## config.mk

```make
export PLATFORM = ihp-sg13g2
export DESIGN_NAME = data_mem_arbiter_flat
export DESIGN_NICKNAME = d
export VERILOG_FILES = /design/src/rtl/data_mem_arbiter_pkg.sv /design/src/rtl/data_mem_arbiter_if.sv /design/src/rtl/data_mem_arbiter_byte_lane_sel.sv /design/src/rtl/data_mem_arbiter.sv /design/src/flat_wrapper.sv
export SDC_FILE = /design/constraint.sdc
export NUM_CORES = 1
export LEC_CHECK = 0
export BUFFER_PORTS_ARGS = -buffer_cell sg13g2_buf_2
export CAP_MARGIN = 10
export CORE_MARGIN = 20
export CORE_UTILIZATION = 44
export CTS_CLUSTER_DIAMETER = 40
export DETAILED_ROUTE_END_ITERATION = 10
export HOLD_SLACK_MARGIN = 0.03
export PLACE_DENSITY = 0.88
export SLEW_MARGIN = 10
export SYNTH_ARGS = -nofsm -noshare
export SYNTH_HDL_FRONTEND = slang
export SYNTH_SLANG_ARGS = --single-unit
```

## constraint.sdc

```tcl
create_clock -name clk -period 1 [get_ports clk]
set_input_delay 0.2 -clock clk [delete_from_list [all_inputs] [get_ports clk]]
set_output_delay 0.2 -clock clk [all_outputs]
set_load 0.01 [all_outputs]
```

## src/rtl/data_mem_arbiter_pkg.sv

```systemverilog
`default_nettype none
// ============================================================================
//  Module      : mem_arb_pkg
//  Description : Shared types and constants for the data memory arbiter.
//  Revision    : 1.0  initial release
// ============================================================================
package mem_arb_pkg;

    localparam int BYTES_PER_WORD = 4;
    localparam int SEL_W          = $clog2(BYTES_PER_WORD);

    typedef enum logic [1:0] {
        OWN_NONE = 2'd0,
        OWN_CPU  = 2'd1,
        OWN_RD   = 2'd2
    } owner_t;

endpackage
`default_nettype wire

```

## src/rtl/data_mem_arbiter_if.sv

```systemverilog
`default_nettype none
// ============================================================================
//  Module      : data_mem_arbiter_if
//  Description : CPU, readout and memory-side signals of the data memory arbiter.
//  Revision    : 1.0  initial release
// ============================================================================
interface data_mem_arbiter_if #(
    parameter int ADDR_W = 8,
    parameter int DATA_W = 32
);
    logic              cpu_req;
    logic              cpu_we;
    logic [ADDR_W-1:0] cpu_addr;
    logic [DATA_W-1:0] cpu_wdata;
    logic              cpu_gnt;
    logic              cpu_rvalid;
    logic [DATA_W-1:0] cpu_rdata;

    logic              rd_req;
    logic [ADDR_W-1:0] rd_addr;
    logic              rd_gnt;
    logic              rd_rvalid;
    logic [7:0]        rd_rdata;

    logic              mem_en;
    logic              mem_we;
    logic [ADDR_W-3:0] mem_addr;
    logic [DATA_W-1:0] mem_wdata;
    logic [DATA_W-1:0] mem_rdata;

    // Arbiter side
    modport slave (
        input  cpu_req, cpu_we, cpu_addr, cpu_wdata, rd_req, rd_addr, mem_rdata,
        output cpu_gnt, cpu_rvalid, cpu_rdata, rd_gnt, rd_rvalid, rd_rdata,
        output mem_en, mem_we, mem_addr, mem_wdata
    );

    // Requesters and memory side
    modport master (
        output cpu_req, cpu_we, cpu_addr, cpu_wdata, rd_req, rd_addr, mem_rdata,
        input  cpu_gnt, cpu_rvalid, cpu_rdata, rd_gnt, rd_rvalid, rd_rdata,
        input  mem_en, mem_we, mem_addr, mem_wdata
    );

endinterface
`default_nettype wire

```

## src/rtl/data_mem_arbiter_byte_lane_sel.sv

```systemverilog
`default_nettype none
// ============================================================================
//  Module      : byte_lane_sel
//  Description : Little-endian byte extraction from a 32-bit word.
//  Revision    : 1.0  initial release
// ============================================================================
module byte_lane_sel
    import mem_arb_pkg::*;
(
    input  wire logic [BYTES_PER_WORD*8-1:0] i_word,
    input  wire logic [SEL_W-1:0]            i_sel,
    output logic      [7:0]                  o_byte
);

    always_comb begin
        o_byte = i_word[7:0];
        case (i_sel)
            2'd0:    o_byte = i_word[7:0];
            2'd1:    o_byte = i_word[15:8];
            2'd2:    o_byte = i_word[23:16];
            2'd3:    o_byte = i_word[31:24];
            default: o_byte = i_word[7:0];
        endcase
    end

endmodule
`default_nettype wire

```

## src/rtl/data_mem_arbiter.sv

```systemverilog
`default_nettype none
// ============================================================================
//  Module      : data_mem_arbiter
//  Description : CPU-priority arbiter with readout anti-starvation for a
//                single-port sync-read data memory; routes read responses.
//  Revision    : 1.0  initial release
// ============================================================================
module data_mem_arbiter
    import mem_arb_pkg::*;
#(
    parameter int ADDR_W   = 8,
    parameter int DATA_W   = 32,
    parameter int MAX_WAIT = 4
) (
    input  wire logic         clk,
    input  wire logic         rst,
    data_mem_arbiter_if.slave bus
);

    localparam int                  c_WAIT_W   = $clog2(MAX_WAIT + 1);
    localparam logic [c_WAIT_W-1:0] c_WAIT_MAX = c_WAIT_W'(MAX_WAIT);

    owner_t              r_owner;
    owner_t              w_ownerNext;
    logic [c_WAIT_W-1:0] r_waitCnt;
    logic [c_WAIT_W-1:0] w_waitCntNext;
    logic [SEL_W-1:0]    r_byteSel;
    logic [SEL_W-1:0]    w_byteSelNext;
    logic [DATA_W-1:0]   r_cpuRdata;
    logic [7:0]          r_rdRdata;

    logic                w_cpuWin;
    logic                w_rdWin;
    logic [7:0]          w_laneByte;
    logic                w_unusedCpuAddrLsb;

    logic                w_memEn;
    logic                w_memWe;
    logic [ADDR_W-3:0]   w_memAddr;
    logic [DATA_W-1:0]   w_memWdata;
    logic                w_cpuRvalid;
    logic [DATA_W-1:0]   w_cpuRdata;
    logic                w_rdRvalid;
    logic [7:0]          w_rdRdata;

    // Readout takes the slot when alone, or when it has waited MAX_WAIT cycles.
    assign w_rdWin  = bus.rd_req && (!bus.cpu_req || (r_waitCnt == c_WAIT_MAX));
    assign w_cpuWin = bus.cpu_req && !w_rdWin;

    assign w_unusedCpuAddrLsb = ^bus.cpu_addr[1:0];

    byte_lane_sel u_byteLaneSel (
        .i_word (bus.mem_rdata),
        .i_sel  (r_byteSel),
        .o_byte (w_laneByte)
    );

    // State register
    always_ff @(posedge clk or negedge rst) begin
        if (!rst) begin
            r_owner    <= OWN_NONE;
            r_waitCnt  <= '0;
            r_byteSel  <= '0;
            r_cpuRdata <= '0;
            r_rdRdata  <= '0;
        end else begin
            r_owner   <= w_ownerNext;
            r_waitCnt <= w_waitCntNext;
            r_byteSel <= w_byteSelNext;
            if (r_owner == OWN_CPU) begin
                r_cpuRdata <= bus.mem_rdata;
            end
            if (r_owner == OWN_RD) begin
                r_rdRdata <= w_laneByte;
            end
        end
    end

    // Next-state logic
    always_comb begin
        w_ownerNext   = OWN_NONE;
        w_waitCntNext = '0;
        w_byteSelNext = r_byteSel;

        if (w_cpuWin && !bus.cpu_we) begin
            w_ownerNext = OWN_CPU;
        end else if (w_rdWin) begin
            w_ownerNext   = OWN_RD;
            w_byteSelNext = bus.rd_addr[SEL_W-1:0];
        end

        if (bus.rd_req && !w_rdWin) begin
            w_waitCntNext = (r_waitCnt == c_WAIT_MAX) ? r_waitCnt
                                                      : r_waitCnt + c_WAIT_W'(1);
        end
    end

    // Output logic: memory drive and response routing
    always_comb begin
        w_memEn    = w_cpuWin || w_rdWin;
        w_memWe    = w_cpuWin && bus.cpu_we;
        w_memAddr  = '0;
        w_memWdata = '0;
        if (w_cpuWin) begin
            w_memAddr  = bus.cpu_addr[ADDR_W-1:2];
            w_memWdata = bus.cpu_wdata;
        end else if (w_rdWin) begin
            w_memAddr  = bus.rd_addr[ADDR_W-1:2];
        end

        // Read data passes straight through on the response cycle, held otherwise.
        w_cpuRvalid = (r_owner == OWN_CPU);
        w_rdRvalid  = (r_owner == OWN_RD);
        w_cpuRdata  = w_cpuRvalid ? bus.mem_rdata : r_cpuRdata;
        w_rdRdata   = w_rdRvalid  ? w_laneByte    : r_rdRdata;
    end

    assign bus.cpu_gnt    = w_cpuWin;
    assign bus.rd_gnt     = w_rdWin;
    assign bus.mem_en     = w_memEn;
    assign bus.mem_we     = w_memWe;
    assign bus.mem_addr   = w_memAddr;
    assign bus.mem_wdata  = w_memWdata;
    assign bus.cpu_rvalid = w_cpuRvalid;
    assign bus.cpu_rdata  = w_cpuRdata;
    assign bus.rd_rvalid  = w_rdRvalid;
    assign bus.rd_rdata   = w_rdRdata;

endmodule
`default_nettype wire

```

## src/flat_wrapper.sv

```systemverilog
// flat-port wrapper written by rule: the top's interface ports become plain ports
module data_mem_arbiter_flat import mem_arb_pkg::*;
#(
    parameter int ADDR_W   = 8,
    parameter int DATA_W   = 32,
    parameter int MAX_WAIT = 4
)
  (clk, rst, bus_cpu_req, bus_cpu_we, bus_cpu_addr, bus_cpu_wdata, bus_rd_req, bus_rd_addr, bus_mem_rdata, bus_cpu_gnt, bus_cpu_rvalid, bus_cpu_rdata, bus_rd_gnt, bus_rd_rvalid, bus_rd_rdata, bus_mem_en, bus_mem_we, bus_mem_addr, bus_mem_wdata);
  data_mem_arbiter_if #(.ADDR_W(ADDR_W), .DATA_W(DATA_W)) bus_i ();
  input  wire logic clk;
  input  wire logic rst;
  input wire logic [$bits(bus_i.cpu_req)-1:0] bus_cpu_req;
  input wire logic [$bits(bus_i.cpu_we)-1:0] bus_cpu_we;
  input wire logic [$bits(bus_i.cpu_addr)-1:0] bus_cpu_addr;
  input wire logic [$bits(bus_i.cpu_wdata)-1:0] bus_cpu_wdata;
  input wire logic [$bits(bus_i.rd_req)-1:0] bus_rd_req;
  input wire logic [$bits(bus_i.rd_addr)-1:0] bus_rd_addr;
  input wire logic [$bits(bus_i.mem_rdata)-1:0] bus_mem_rdata;
  output wire logic [$bits(bus_i.cpu_gnt)-1:0] bus_cpu_gnt;
  output wire logic [$bits(bus_i.cpu_rvalid)-1:0] bus_cpu_rvalid;
  output wire logic [$bits(bus_i.cpu_rdata)-1:0] bus_cpu_rdata;
  output wire logic [$bits(bus_i.rd_gnt)-1:0] bus_rd_gnt;
  output wire logic [$bits(bus_i.rd_rvalid)-1:0] bus_rd_rvalid;
  output wire logic [$bits(bus_i.rd_rdata)-1:0] bus_rd_rdata;
  output wire logic [$bits(bus_i.mem_en)-1:0] bus_mem_en;
  output wire logic [$bits(bus_i.mem_we)-1:0] bus_mem_we;
  output wire logic [$bits(bus_i.mem_addr)-1:0] bus_mem_addr;
  output wire logic [$bits(bus_i.mem_wdata)-1:0] bus_mem_wdata;
  assign bus_i.cpu_req = bus_cpu_req;
  assign bus_i.cpu_we = bus_cpu_we;
  assign bus_i.cpu_addr = bus_cpu_addr;
  assign bus_i.cpu_wdata = bus_cpu_wdata;
  assign bus_i.rd_req = bus_rd_req;
  assign bus_i.rd_addr = bus_rd_addr;
  assign bus_i.mem_rdata = bus_mem_rdata;
  assign bus_cpu_gnt = bus_i.cpu_gnt;
  assign bus_cpu_rvalid = bus_i.cpu_rvalid;
  assign bus_cpu_rdata = bus_i.cpu_rdata;
  assign bus_rd_gnt = bus_i.rd_gnt;
  assign bus_rd_rvalid = bus_i.rd_rvalid;
  assign bus_rd_rdata = bus_i.rd_rdata;
  assign bus_mem_en = bus_i.mem_en;
  assign bus_mem_we = bus_i.mem_we;
  assign bus_mem_addr = bus_i.mem_addr;
  assign bus_mem_wdata = bus_i.mem_wdata;
  data_mem_arbiter #(.ADDR_W(ADDR_W), .DATA_W(DATA_W), .MAX_WAIT(MAX_WAIT)) u_core (.clk(clk), .rst(rst), .bus(bus_i));
endmodule
```

[After elaboration in Yosys (flattened, before gate mapping)]
Cells that the tools add are included.
Word-level totals
  register bits after elaboration: 47
  input port bits: 85
  output and inout port bits: 84
  logic and storage cells: 36
Operators by class
  add/subtract/negate cells: 1
  equal/unequal tests: 7
  mux-type cells: 10
  bitwise logic cells: 1
  reductions and logical operators: 12
Operators with widths (count)
  32-bit two-way mux: 2
  8-bit case mux with 4 select lines: 1
  6-bit two-way mux: 2
  8-bit two-way mux: 1
  2-bit == test (second input constant): 3
  3-bit two-way mux: 2
  1-bit logical AND: 5
  2-bit by 1-bit == test with 1-bit output (second input constant): 2
  2-bit two-way mux: 2
  3-bit by 1-bit adder with 3-bit output (second input constant): 1
  3-bit == test (second input constant): 1
  1-bit zero test: 3
  2-bit zero test: 1
  1-bit logical OR: 2
  2-bit inequality test (second input constant): 1
  2-bit AND reduction: 1
  1-bit NOT: 1

[Depth between registers and ports, before layout]
Gate-level depths: netlist of run 1.
  depth in word-level cells: 8
  gate-level depth with buffers: 4
  depth with buffers taken out: 3

[Hierarchy]
From an unflattened synthesis of run 1, not the netlist that was laid out.
Unflattened totals
  cells, all modules: 173
  area total of the unflattened synthesis: 4231.1 um^2
Modules (own cells, without submodules)
  data_mem_arbiter: instances 1, cells an instance 163, area an instance 3871.9 um^2, sequential area each 2302.5 um^2
  byte_lane_sel: instances 1, cells an instance 10, area an instance 359.3 um^2, sequential area each 0.0 um^2

[Least setup slack after synthesis of run 1]
Ideal clock, no wire load.
  path kind: input to output
  start point: input bus_rd_req
  end point: output bus_mem_wdata[22]
  data arrival time: 0.681 ns
  required time: 0.800 ns
  path slack: 0.119 ns
  stages: 4
  buffers on the path: 1
  cells stage by stage: nor2b_2 -> a21oi_2 -> buf_8 -> and2_1
Between the ends
  cells in the longest elaborated chain, start to end: 4
Ends and longest elaborated chain
  start, declared: line flat_wrapper.sv:16  | input wire logic [$bits(bus_i.rd_req)-1:0] bus_rd_req;
  1-bit logical AND: line data_mem_arbiter.sv:47  | assign w_rdWin = bus.rd_req && (!bus.cpu_req || (r_waitCnt == c_WAIT_MAX));
  1-bit zero test: line data_mem_arbiter.sv:48  | assign w_cpuWin = bus.cpu_req && !w_rdWin;
  1-bit logical AND: line data_mem_arbiter.sv:48
  named net bus_cpu_gnt: line flat_wrapper.sv:19  | output wire logic [$bits(bus_i.cpu_gnt)-1:0] bus_cpu_gnt;
  32-bit two-way mux: line data_mem_arbiter.sv:104  | if (w_cpuWin) begin
  end, declared: line flat_wrapper.sv:28  | output wire logic [$bits(bus_i.mem_wdata)-1:0] bus_mem_wdata;
The timed path passes the listed nets, and every way through them passes these cells.

[Worst setup path after layout of run 1]
  start point: register u_core.r_waitCnt[2]
  end point: output bus_mem_wdata[8]
Between the ends
  cells in the longest elaborated chain, start to end: 6
Ends and longest elaborated chain
  start, declared: line data_mem_arbiter.sv:25  | logic [c_WAIT_W-1:0] r_waitCnt;
  start signal, assigned: line data_mem_arbiter.sv:68  | r_waitCnt <= w_waitCntNext;
  3-bit == test: line data_mem_arbiter.sv:47
  1-bit logical OR: line data_mem_arbiter.sv:47
  1-bit logical AND: line data_mem_arbiter.sv:47
  1-bit zero test: line data_mem_arbiter.sv:48
  1-bit logical AND: line data_mem_arbiter.sv:48
  32-bit two-way mux: line data_mem_arbiter.sv:104
No other way between the ends.

==> out/results.ini, run 1 <==
[outcome]
status = finished with violations
failed_checks = setup timing

[cts]
htreeDepth = 3
holdBufCountCts = 0
cts_buffers = 9
clkTransAtPathRegs_ns = 0.05
cts_root_buf = buf_4
cts_buffer_depth = 2
clk_latency_ns = 0.23
clock_sinks = 47
cts_tree = built

[power_and_ir_drop]
power_density_mw_per_mm2 = 752.4
internal_power_mw = 4.107
pwr-share-seq_pct = 58.5
leakagePower_nw = 215.8
p_switching_mw = 1.040
vdd_drop_max_mv = 7.451
swShare_pct = 20.21
power.combinational.fraction_pct = 27.3
clkPwrFrac_pct = 14.2

[worst_setup_path]
worstPathArrival_ns = 1.02
required_ns = 0.80
cp-start-kind = register
crit_type = register to primary output
cp.buffers_inverters = 3
cp-end-kind = primary output
cp_max_fo = 7
path_delay_family = buffers and inverters
critPathSlowestCell = dfrbpq_2
max_stage_delay_ns = 0.20
path_cells = nor2b_2, a21oi_2, buf_8, buf_16, and2_1, buf_2

[layout]
nNetsFinal = 507
n_fill_cell = 393
most-common-layout-cells = buf_2 (167), buf_1 (57), mux2_1 (48)
drive_above_1_share_pct = 50.59
final_common_cell = buf_2
instances_no_fill = 421
area_delta_synth_final_pct = 62.12
num_antenna_cells = 0

[die]
die_area_mm2 = 0.01903
die_w_um = 137.9
tap_cells = 0
placementRows = 25
io_pins = 169
core_mm2 = 0.009208
initial_core_util_pct = 45.83
die_h_um = 137.9

[placed_design]
io_buffers = 166
gp_congestion = 0.5959
dp_cells = 363
hpwl_um = 9929
dp_slack_ns = -0.04653

[sta]
min_period_ns = 1.220
rsz0062_at_grt = yes
drv_fanout = 0
slew_viol_final = 0
fmax_mhz = 819.5
min_period_over_period_pct = 122.0
fin_worst_skew_ns = 0.004016
finalWorstSetupSlack_ns = -0.2202
worst_pin_slew_ns = 0.1653
hold_viol = 0
slew-limit-headroom_pct = 93.41
finalSetupViolCount = 82

[worst_hold_path]
holdCritPathClass = input port to register

[synthesis]
syn_avg_cell_area_um2 = 24.54
synth-seq-cells = 47
ys_seq_area_share_pct = 54.56
synthCells = 172
yosysWarnings = 1
syn_area_mm2 = 0.004220
syn_nets = 257
synth.distinct_cells = 23

[grt]
grt_max_degree = 9
grt_pass1_wl_um = 17290
grt_overflow_total = 0
track_usage_pct = 8.488
grt_pass1_vias = 2209
antenna_found_initial = 0

[detailed_routing]
drc = 0
drtAntennaViolNets = 0
drtIter0Drc = 130
drtPass1Iterations = 4
totalWireLength_um = 12780
vias = 2206
vias_per_cell = 5.240
wl_per_cell_um = 30.35

[run]
maxCapViolCount = 0

[stage by stage]
stage                     setup TNS [ns]  power, mW  cell area (um2)  util, %  hold slack, ns
after detailed placement         -0.9787      4.220             5919    64.28          0.3141
after global routing              -18.33      5.331             6842    74.31         0.07451
after global placement           -0.5956      4.176             5919    64.28          0.3105
final                             -14.48      5.148             6842    74.31         0.08500
after CTS                         -15.22      5.063             6552    71.15         0.08401
after floorplan                        0      3.601             4220        -          0.2528
[power by group through the flow]
stage,clock (mW),sequential [mW],combinational (mW)
6_report,0.731,3.01,1.41
5_1_grt,0.803,3.03,1.50
4_1_cts,0.738,3.01,1.31
3_5_place_dp,0,3.04,1.18
3_3_place_gp,0,3.02,1.15
2_1_floorplan,0,3.01,0.590
[synthesized netlist by cell type]
cell type | instances | share of area (%)
xnor2_1 | 1 | 0.34
or2_2 | 1 | 0.26
inv_1 | 2 | 0.26
nand2_1 | 2 | 0.34
nor2b_2 | 2 | 0.60
nand3b_1 | 1 | 0.30
buf_2 | 2 | 0.43
a21oi_1 | 1 | 0.21
buf_8 | 6 | 3.4
dfrbpq_1 | 47 | 55
buf_1 | 1 | 0.17
mux2_1 | 48 | 21
nand2b_1 | 1 | 0.21
buf_4 | 2 | 0.69
mux4_1 | 8 | 7.2
inv_4 | 1 | 0.26
a22oi_1 | 1 | 0.26
nor2_1 | 1 | 0.17
nor2b_1 | 2 | 0.43
and2_1 | 39 | 8.4
a21oi_2 | 1 | 0.34
xor2_1 | 1 | 0.34
nor3_1 | 1 | 0.21
[final timing paths]
path	startpoint	to	slack (ns)	cells past startpoint
max	u_core.r_waitCnt[2]	bus_mem_wdata[8]	-0.22	6
min	bus_cpu_we	u_core.r_owner[0]	0.09	2
max reg2reg	u_core.r_waitCnt[2]	u_core.r_byteSel[1]	0.04	6
min reg2reg	u_core.r_rdRdata[7]	u_core.r_rdRdata[7]	0.32	1
max in group asynchronous	rst	u_core.r_waitCnt[0]	0.46	3
min in group asynchronous	rst	u_core.r_cpuRdata[22]	0.32	2
[registers in the layout (all words and copies together), names as in the netlist]
register	cells
u_core.r_byteSel	2
u_core.r_cpuRdata	32
u_core.r_owner	2
u_core.r_rdRdata	8
u_core.r_waitCnt	3
[cells by family after synthesis]
kind of cell              count (synthesis)  synth area share [%]
and+or+nand+nor                          50                 10.92
muxes                                    56                 27.86
xor gates and xnor gates                  2                0.6879
DFF                                      47                 54.56
buffers and inverters                    14                 5.159
AOI/OAI and AO/OA                         3                0.8160
[layout make-up]
class	instances	area [um2]	area share, %
timing repair buffer	250	2664	38.93
inverter	3	29.03	0.4243
clock inverter	1	5.443	0.07955
multi-input combinational	111	1706	24.93
sequential	47	2308	33.73
clock buffer	9	130.6	1.909
[per-layer routing]
layer / up-vias / global-route usage [%] / wire (um) / part of all wire (%)
Metal1: 1142 / - / - / -
Metal2: 1029 / 24.34 / 7751 / 61
Metal3: 35 / 11.30 / 4815 / 38
Metal4: 0 / 0 / 210 / 1.6
Metal5: - / 0 / 0 / 0
[what timing repair did]
action,4_1_cts,5_1_grt
gates resized for setup,24,18
setup buffers,31,20
endpoints found under the setup margin,82,83
pin swaps,35,1
Power figures use the tool's default switching activity.
==> run 2, diff against run 1 <==
--- a/config.mk
+++ b/config.mk
@@ -6,8 +6,9 @@
 export NUM_CORES = 1
 export LEC_CHECK = 0
+export ABC_AREA = 1
 export BUFFER_PORTS_ARGS = -buffer_cell sg13g2_buf_2
 export CAP_MARGIN = 10
 export CORE_MARGIN = 20
-export CORE_UTILIZATION = 44
+export CORE_UTILIZATION = 45
 export CTS_CLUSTER_DIAMETER = 40
 export DETAILED_ROUTE_END_ITERATION = 10
==> constraint.sdc (replaced) <==
create_clock -name clk -period 1 [get_ports clk]
set_input_delay 0.05 -clock clk [delete_from_list [all_inputs] [get_ports clk]]
set_output_delay 0.05 -clock clk [all_outputs]
set_load 0.01 [all_outputs]
==> out/results.ini, run 2 <==
[outcome]
status = finished with violations
failed_checks = setup timing

[cts]
cts_tree = built
cts_root_buf = buf_4
htreeDepth = 3  ; unchanged
cts_buffers = 9  ; unchanged
clk_latency_ns = 0.24  ; about the same
clkTransAtPathRegs_ns = 0.05  ; about the same
clock_sinks = 47  ; unchanged
cts_buffer_depth = 2  ; unchanged

[grt]
track_usage_pct = 9.779  ; +1.3 points
grt_max_degree = 9  ; unchanged
grt_pass1_vias = 2750  ; +24%
grt_overflow_total = 0  ; unchanged
grt_pass1_wl_um = 20300  ; +17%
antenna_found_initial = 0  ; unchanged

[die]
die_h_um = 139.7  ; +1.3%
tap_cells = 0  ; unchanged
initial_core_util_pct = 47.63  ; +1.8 points
io_pins = 169  ; unchanged
core_mm2 = 0.009390  ; +2.0%
placementRows = 25  ; unchanged
die_w_um = 139.7  ; +1.3%
die_area_mm2 = 0.01951  ; +2.6%

[sta]
fmax_mhz = 871.8  ; +6.4%
finalSetupViolCount = 74  ; -9.8%
min_period_over_period_pct = 114.7  ; -7.3 points
worst_pin_slew_ns = 0.1973  ; +0.03198 ns
fin_worst_skew_ns = 0.008577  ; +0.004561 ns
drv_fanout = 0  ; unchanged
slew-limit-headroom_pct = 92.13  ; -1.3 points
finalWorstSetupSlack_ns = -0.1470  ; +0.07323 ns
min_period_ns = 1.147  ; -0.07323 ns
rsz0062_at_grt = yes
slew_viol_final = 0  ; unchanged
hold_viol = 0  ; unchanged

[layout]
reg_top3 = u_core.r_cpuRdata x32, u_core.r_rdRdata x8, u_core.r_waitCnt x3
nNetsFinal = 603  ; +19%
final_common_cell = buf_2
largest_register_ffs = 32  ; unchanged
utilization_pct = 80.43  ; +6.1 points
area_delta_synth_final_pct = 68.84
num_antenna_cells = 0  ; unchanged
most-common-layout-cells = buf_2 (172), buf_1 (53), dfrbpq_1 (42)
largest-register = u_core.r_cpuRdata
drive_above_1_share_pct = 58.22  ; +7.6 points
design_area_mm2 = 0.007552  ; +10%

[synthesis]
synth.distinct_cells = 22  ; -4.3%
ys_seq_area_share_pct = 51.48  ; -3.1 points
syn_area_mm2 = 0.004472  ; +6.0%
yosysMostFrequentCell = dfrbpq_1
syn_nets = 344  ; +34%
yosysWarnings = 1  ; unchanged
ys_top_cells_by_count = dfrbpq_1 (47), nand2_1 (36), nor2_1 (33)
yosysTopAreaCellShare_pct = 51.48  ; -3.1 points
yosysTopAreaCell = dfrbpq_1
netlist_top_cells_area = dfrbpq_1 (51%), mux2_1 (10%), nand3_1 (6.3%), nand2_1 (5.8%), nor2_1 (5.4%)
synthCells = 259  ; +51%
synth-seq-cells = 47  ; unchanged
synth-main-ff-cell = dfrbpq_1
syn_avg_cell_area_um2 = 17.27  ; -30%

[detailed_routing]
wl_per_cell_um = 30.81  ; +1.5%
vias = 2877  ; +30%
drtIter0Drc = 214  ; +65%
vias_per_cell = 5.565  ; +6.2%
drt-metal2-wl_um = 7401  ; -4.5%
drtAntennaViolNets = 0  ; unchanged
dr_wl_metal4_um = 1105  ; +430%
totalWireLength_um = 15930  ; +25%
drc = 0  ; unchanged
drtPass1Iterations = 4  ; unchanged
wl_metal3_um = 7421  ; +54%

[worst_setup_path]
reg2reg_slack_ns = -0.10  ; -0.14 ns
cp-start-kind = register
crit_type = register to primary output
reg2reg_depth = 9  ; +3
required_ns = 0.95  ; +0.15 ns
worstPathArrival_ns = 1.10  ; +0.08 ns
cp-end-kind = primary output
rr_startpoint = u_core.r_owner[0]
reg2reg_to = u_core.r_cpuRdata[25]
cp_max_fo = 7  ; unchanged

[power_and_ir_drop]
swShare_pct = 22.58  ; +2.4 points
clkPwrFrac_pct = 14.2  ; about the same
p_switching_mw = 1.166  ; +12%
p_total_mw = 5.164  ; +0.31%
power.combinational.fraction_pct = 28.6  ; +1.3 points
power_density_mw_per_mm2 = 683.8  ; -9.1%
vdd_drop_max_mv = 6.564  ; -12%
internal_power_mw = 3.998  ; -2.7%
leakagePower_nw = 204.4  ; -5.3%
pwr-share-seq_pct = 57.2  ; -1.3 points

[worst_hold_path]
hold_path_depth = 3  ; +1
worstHoldStart = bus_rd_req
holdCritPathClass = input port to register
worstHoldEndpoint = u_core.r_owner[1]

[placed_design]
io_buffers = 166  ; unchanged
gp_congestion = 0.6691  ; +12%
hpwl_um = 10850  ; +9.3%
post_dp_cell_area_mm2 = 0.005997  ; +1.3%

[run]
maxCapViolCount = 0  ; unchanged

[run 2: how the worst max path moves through the flow]
| stage | from | end | slack, ns | depth (start not counted) |
|---|---|---|---|---|
| 5_1_grt | u_core.r_owner[0] | bus_cpu_rdata[26] | -0.23 | 6 |
| 2_1_floorplan | u_core.r_owner[0] | u_core.r_cpuRdata[19] | 0.22 | 5 |
| 4_1_cts | u_core.r_owner[0] | bus_cpu_rdata[26] | -0.07 | 6 |
| 3_3_place_gp | u_core.r_byteSel[0] | bus_rd_rdata[6] | 0.12 | 6 |
| 3_5_place_dp | u_core.r_byteSel[0] | bus_rd_rdata[6] | 0.07 | 6 |
| 6_report | u_core.r_owner[0] | bus_cpu_rdata[26] | -0.15 | 6 |
[run 2: repair_timing]
action,CTS,global route
hold endpoints to repair,7,2
hold buffers,5,2
pin swaps,9,23
setup endpoints to repair,68,81
setup buffers,34,28
cloned,0,0
resized for setup,66,76
[run 2: kinds of logic (layout without fill, tap and decap cells)]
group                     count (synthesis)  in the layout  synth area share [%]
AOI/OAI and AO/OA                        12             12                 2.556
xor gates and xnor gates                  1              1                0.3245
buffers and inverters                    29            287                 7.789
DFF                                      47             47                 51.48
muxes                                    25             25                 10.14
and+or+nand+nor                         145            145                 27.71
[run 2: per-stage QoR]
step / worst slack, ns / hold WS, ns / cells / setup TNS, ns
2_1_floorplan: 0.2165 / 0.1059 / 259 / 0
3_3_place_gp: 0.1155 / 0.1774 / 442 / 0
3_5_place_dp: 0.06587 / 0.1789 / 442 / 0
4_1_cts: -0.06700 / 0.03092 / 491 / -2.088
5_1_grt: -0.2291 / 0.03118 / 517 / -10.74
6_report: -0.1470 / 0.02885 / 517 / -5.061
[run 2: routing by layer]
layer / vias up / track usage [%] / part of all wire, %
Metal3: 135 / 16.67 / 47
Metal5: - / 0 / 0.013
Metal4: 2 / 1.007 / 6.9
Metal1: 1396 / - / -
Metal2: 1344 / 22.20 / 46
[run 2: critical path: stages (launching register included)]
cell and delay (ns):
dfrbpq_1 0.20, inv_2 0.05, nor2_2 0.09, buf_8 0.13, buf_1 0.09, mux2_1 0.19
buf_2 0.11
[run 2: power groups by stage]
stage | Combinational, mW | Clock, mW | Sequential [mW]
floorplan | 0.522 | 0 | 2.93
global placement | 0.993 | 0 | 2.95
detailed placement | 1.02 | 0 | 2.96
CTS | 1.22 | 0.725 | 2.94
global route | 1.57 | 0.811 | 2.96
finish | 1.48 | 0.734 | 2.95
[run 2: cell type report]
class / instances / area (um2)
clock buffer: 9 / 130.6
clock inverter: 1 / 5.443
fill: 315 / 1838
inverter: 16 / 119.8
multi-input combinational: 183 / 2088
sequential: 47 / 2312
timing repair buffer: 261 / 2896
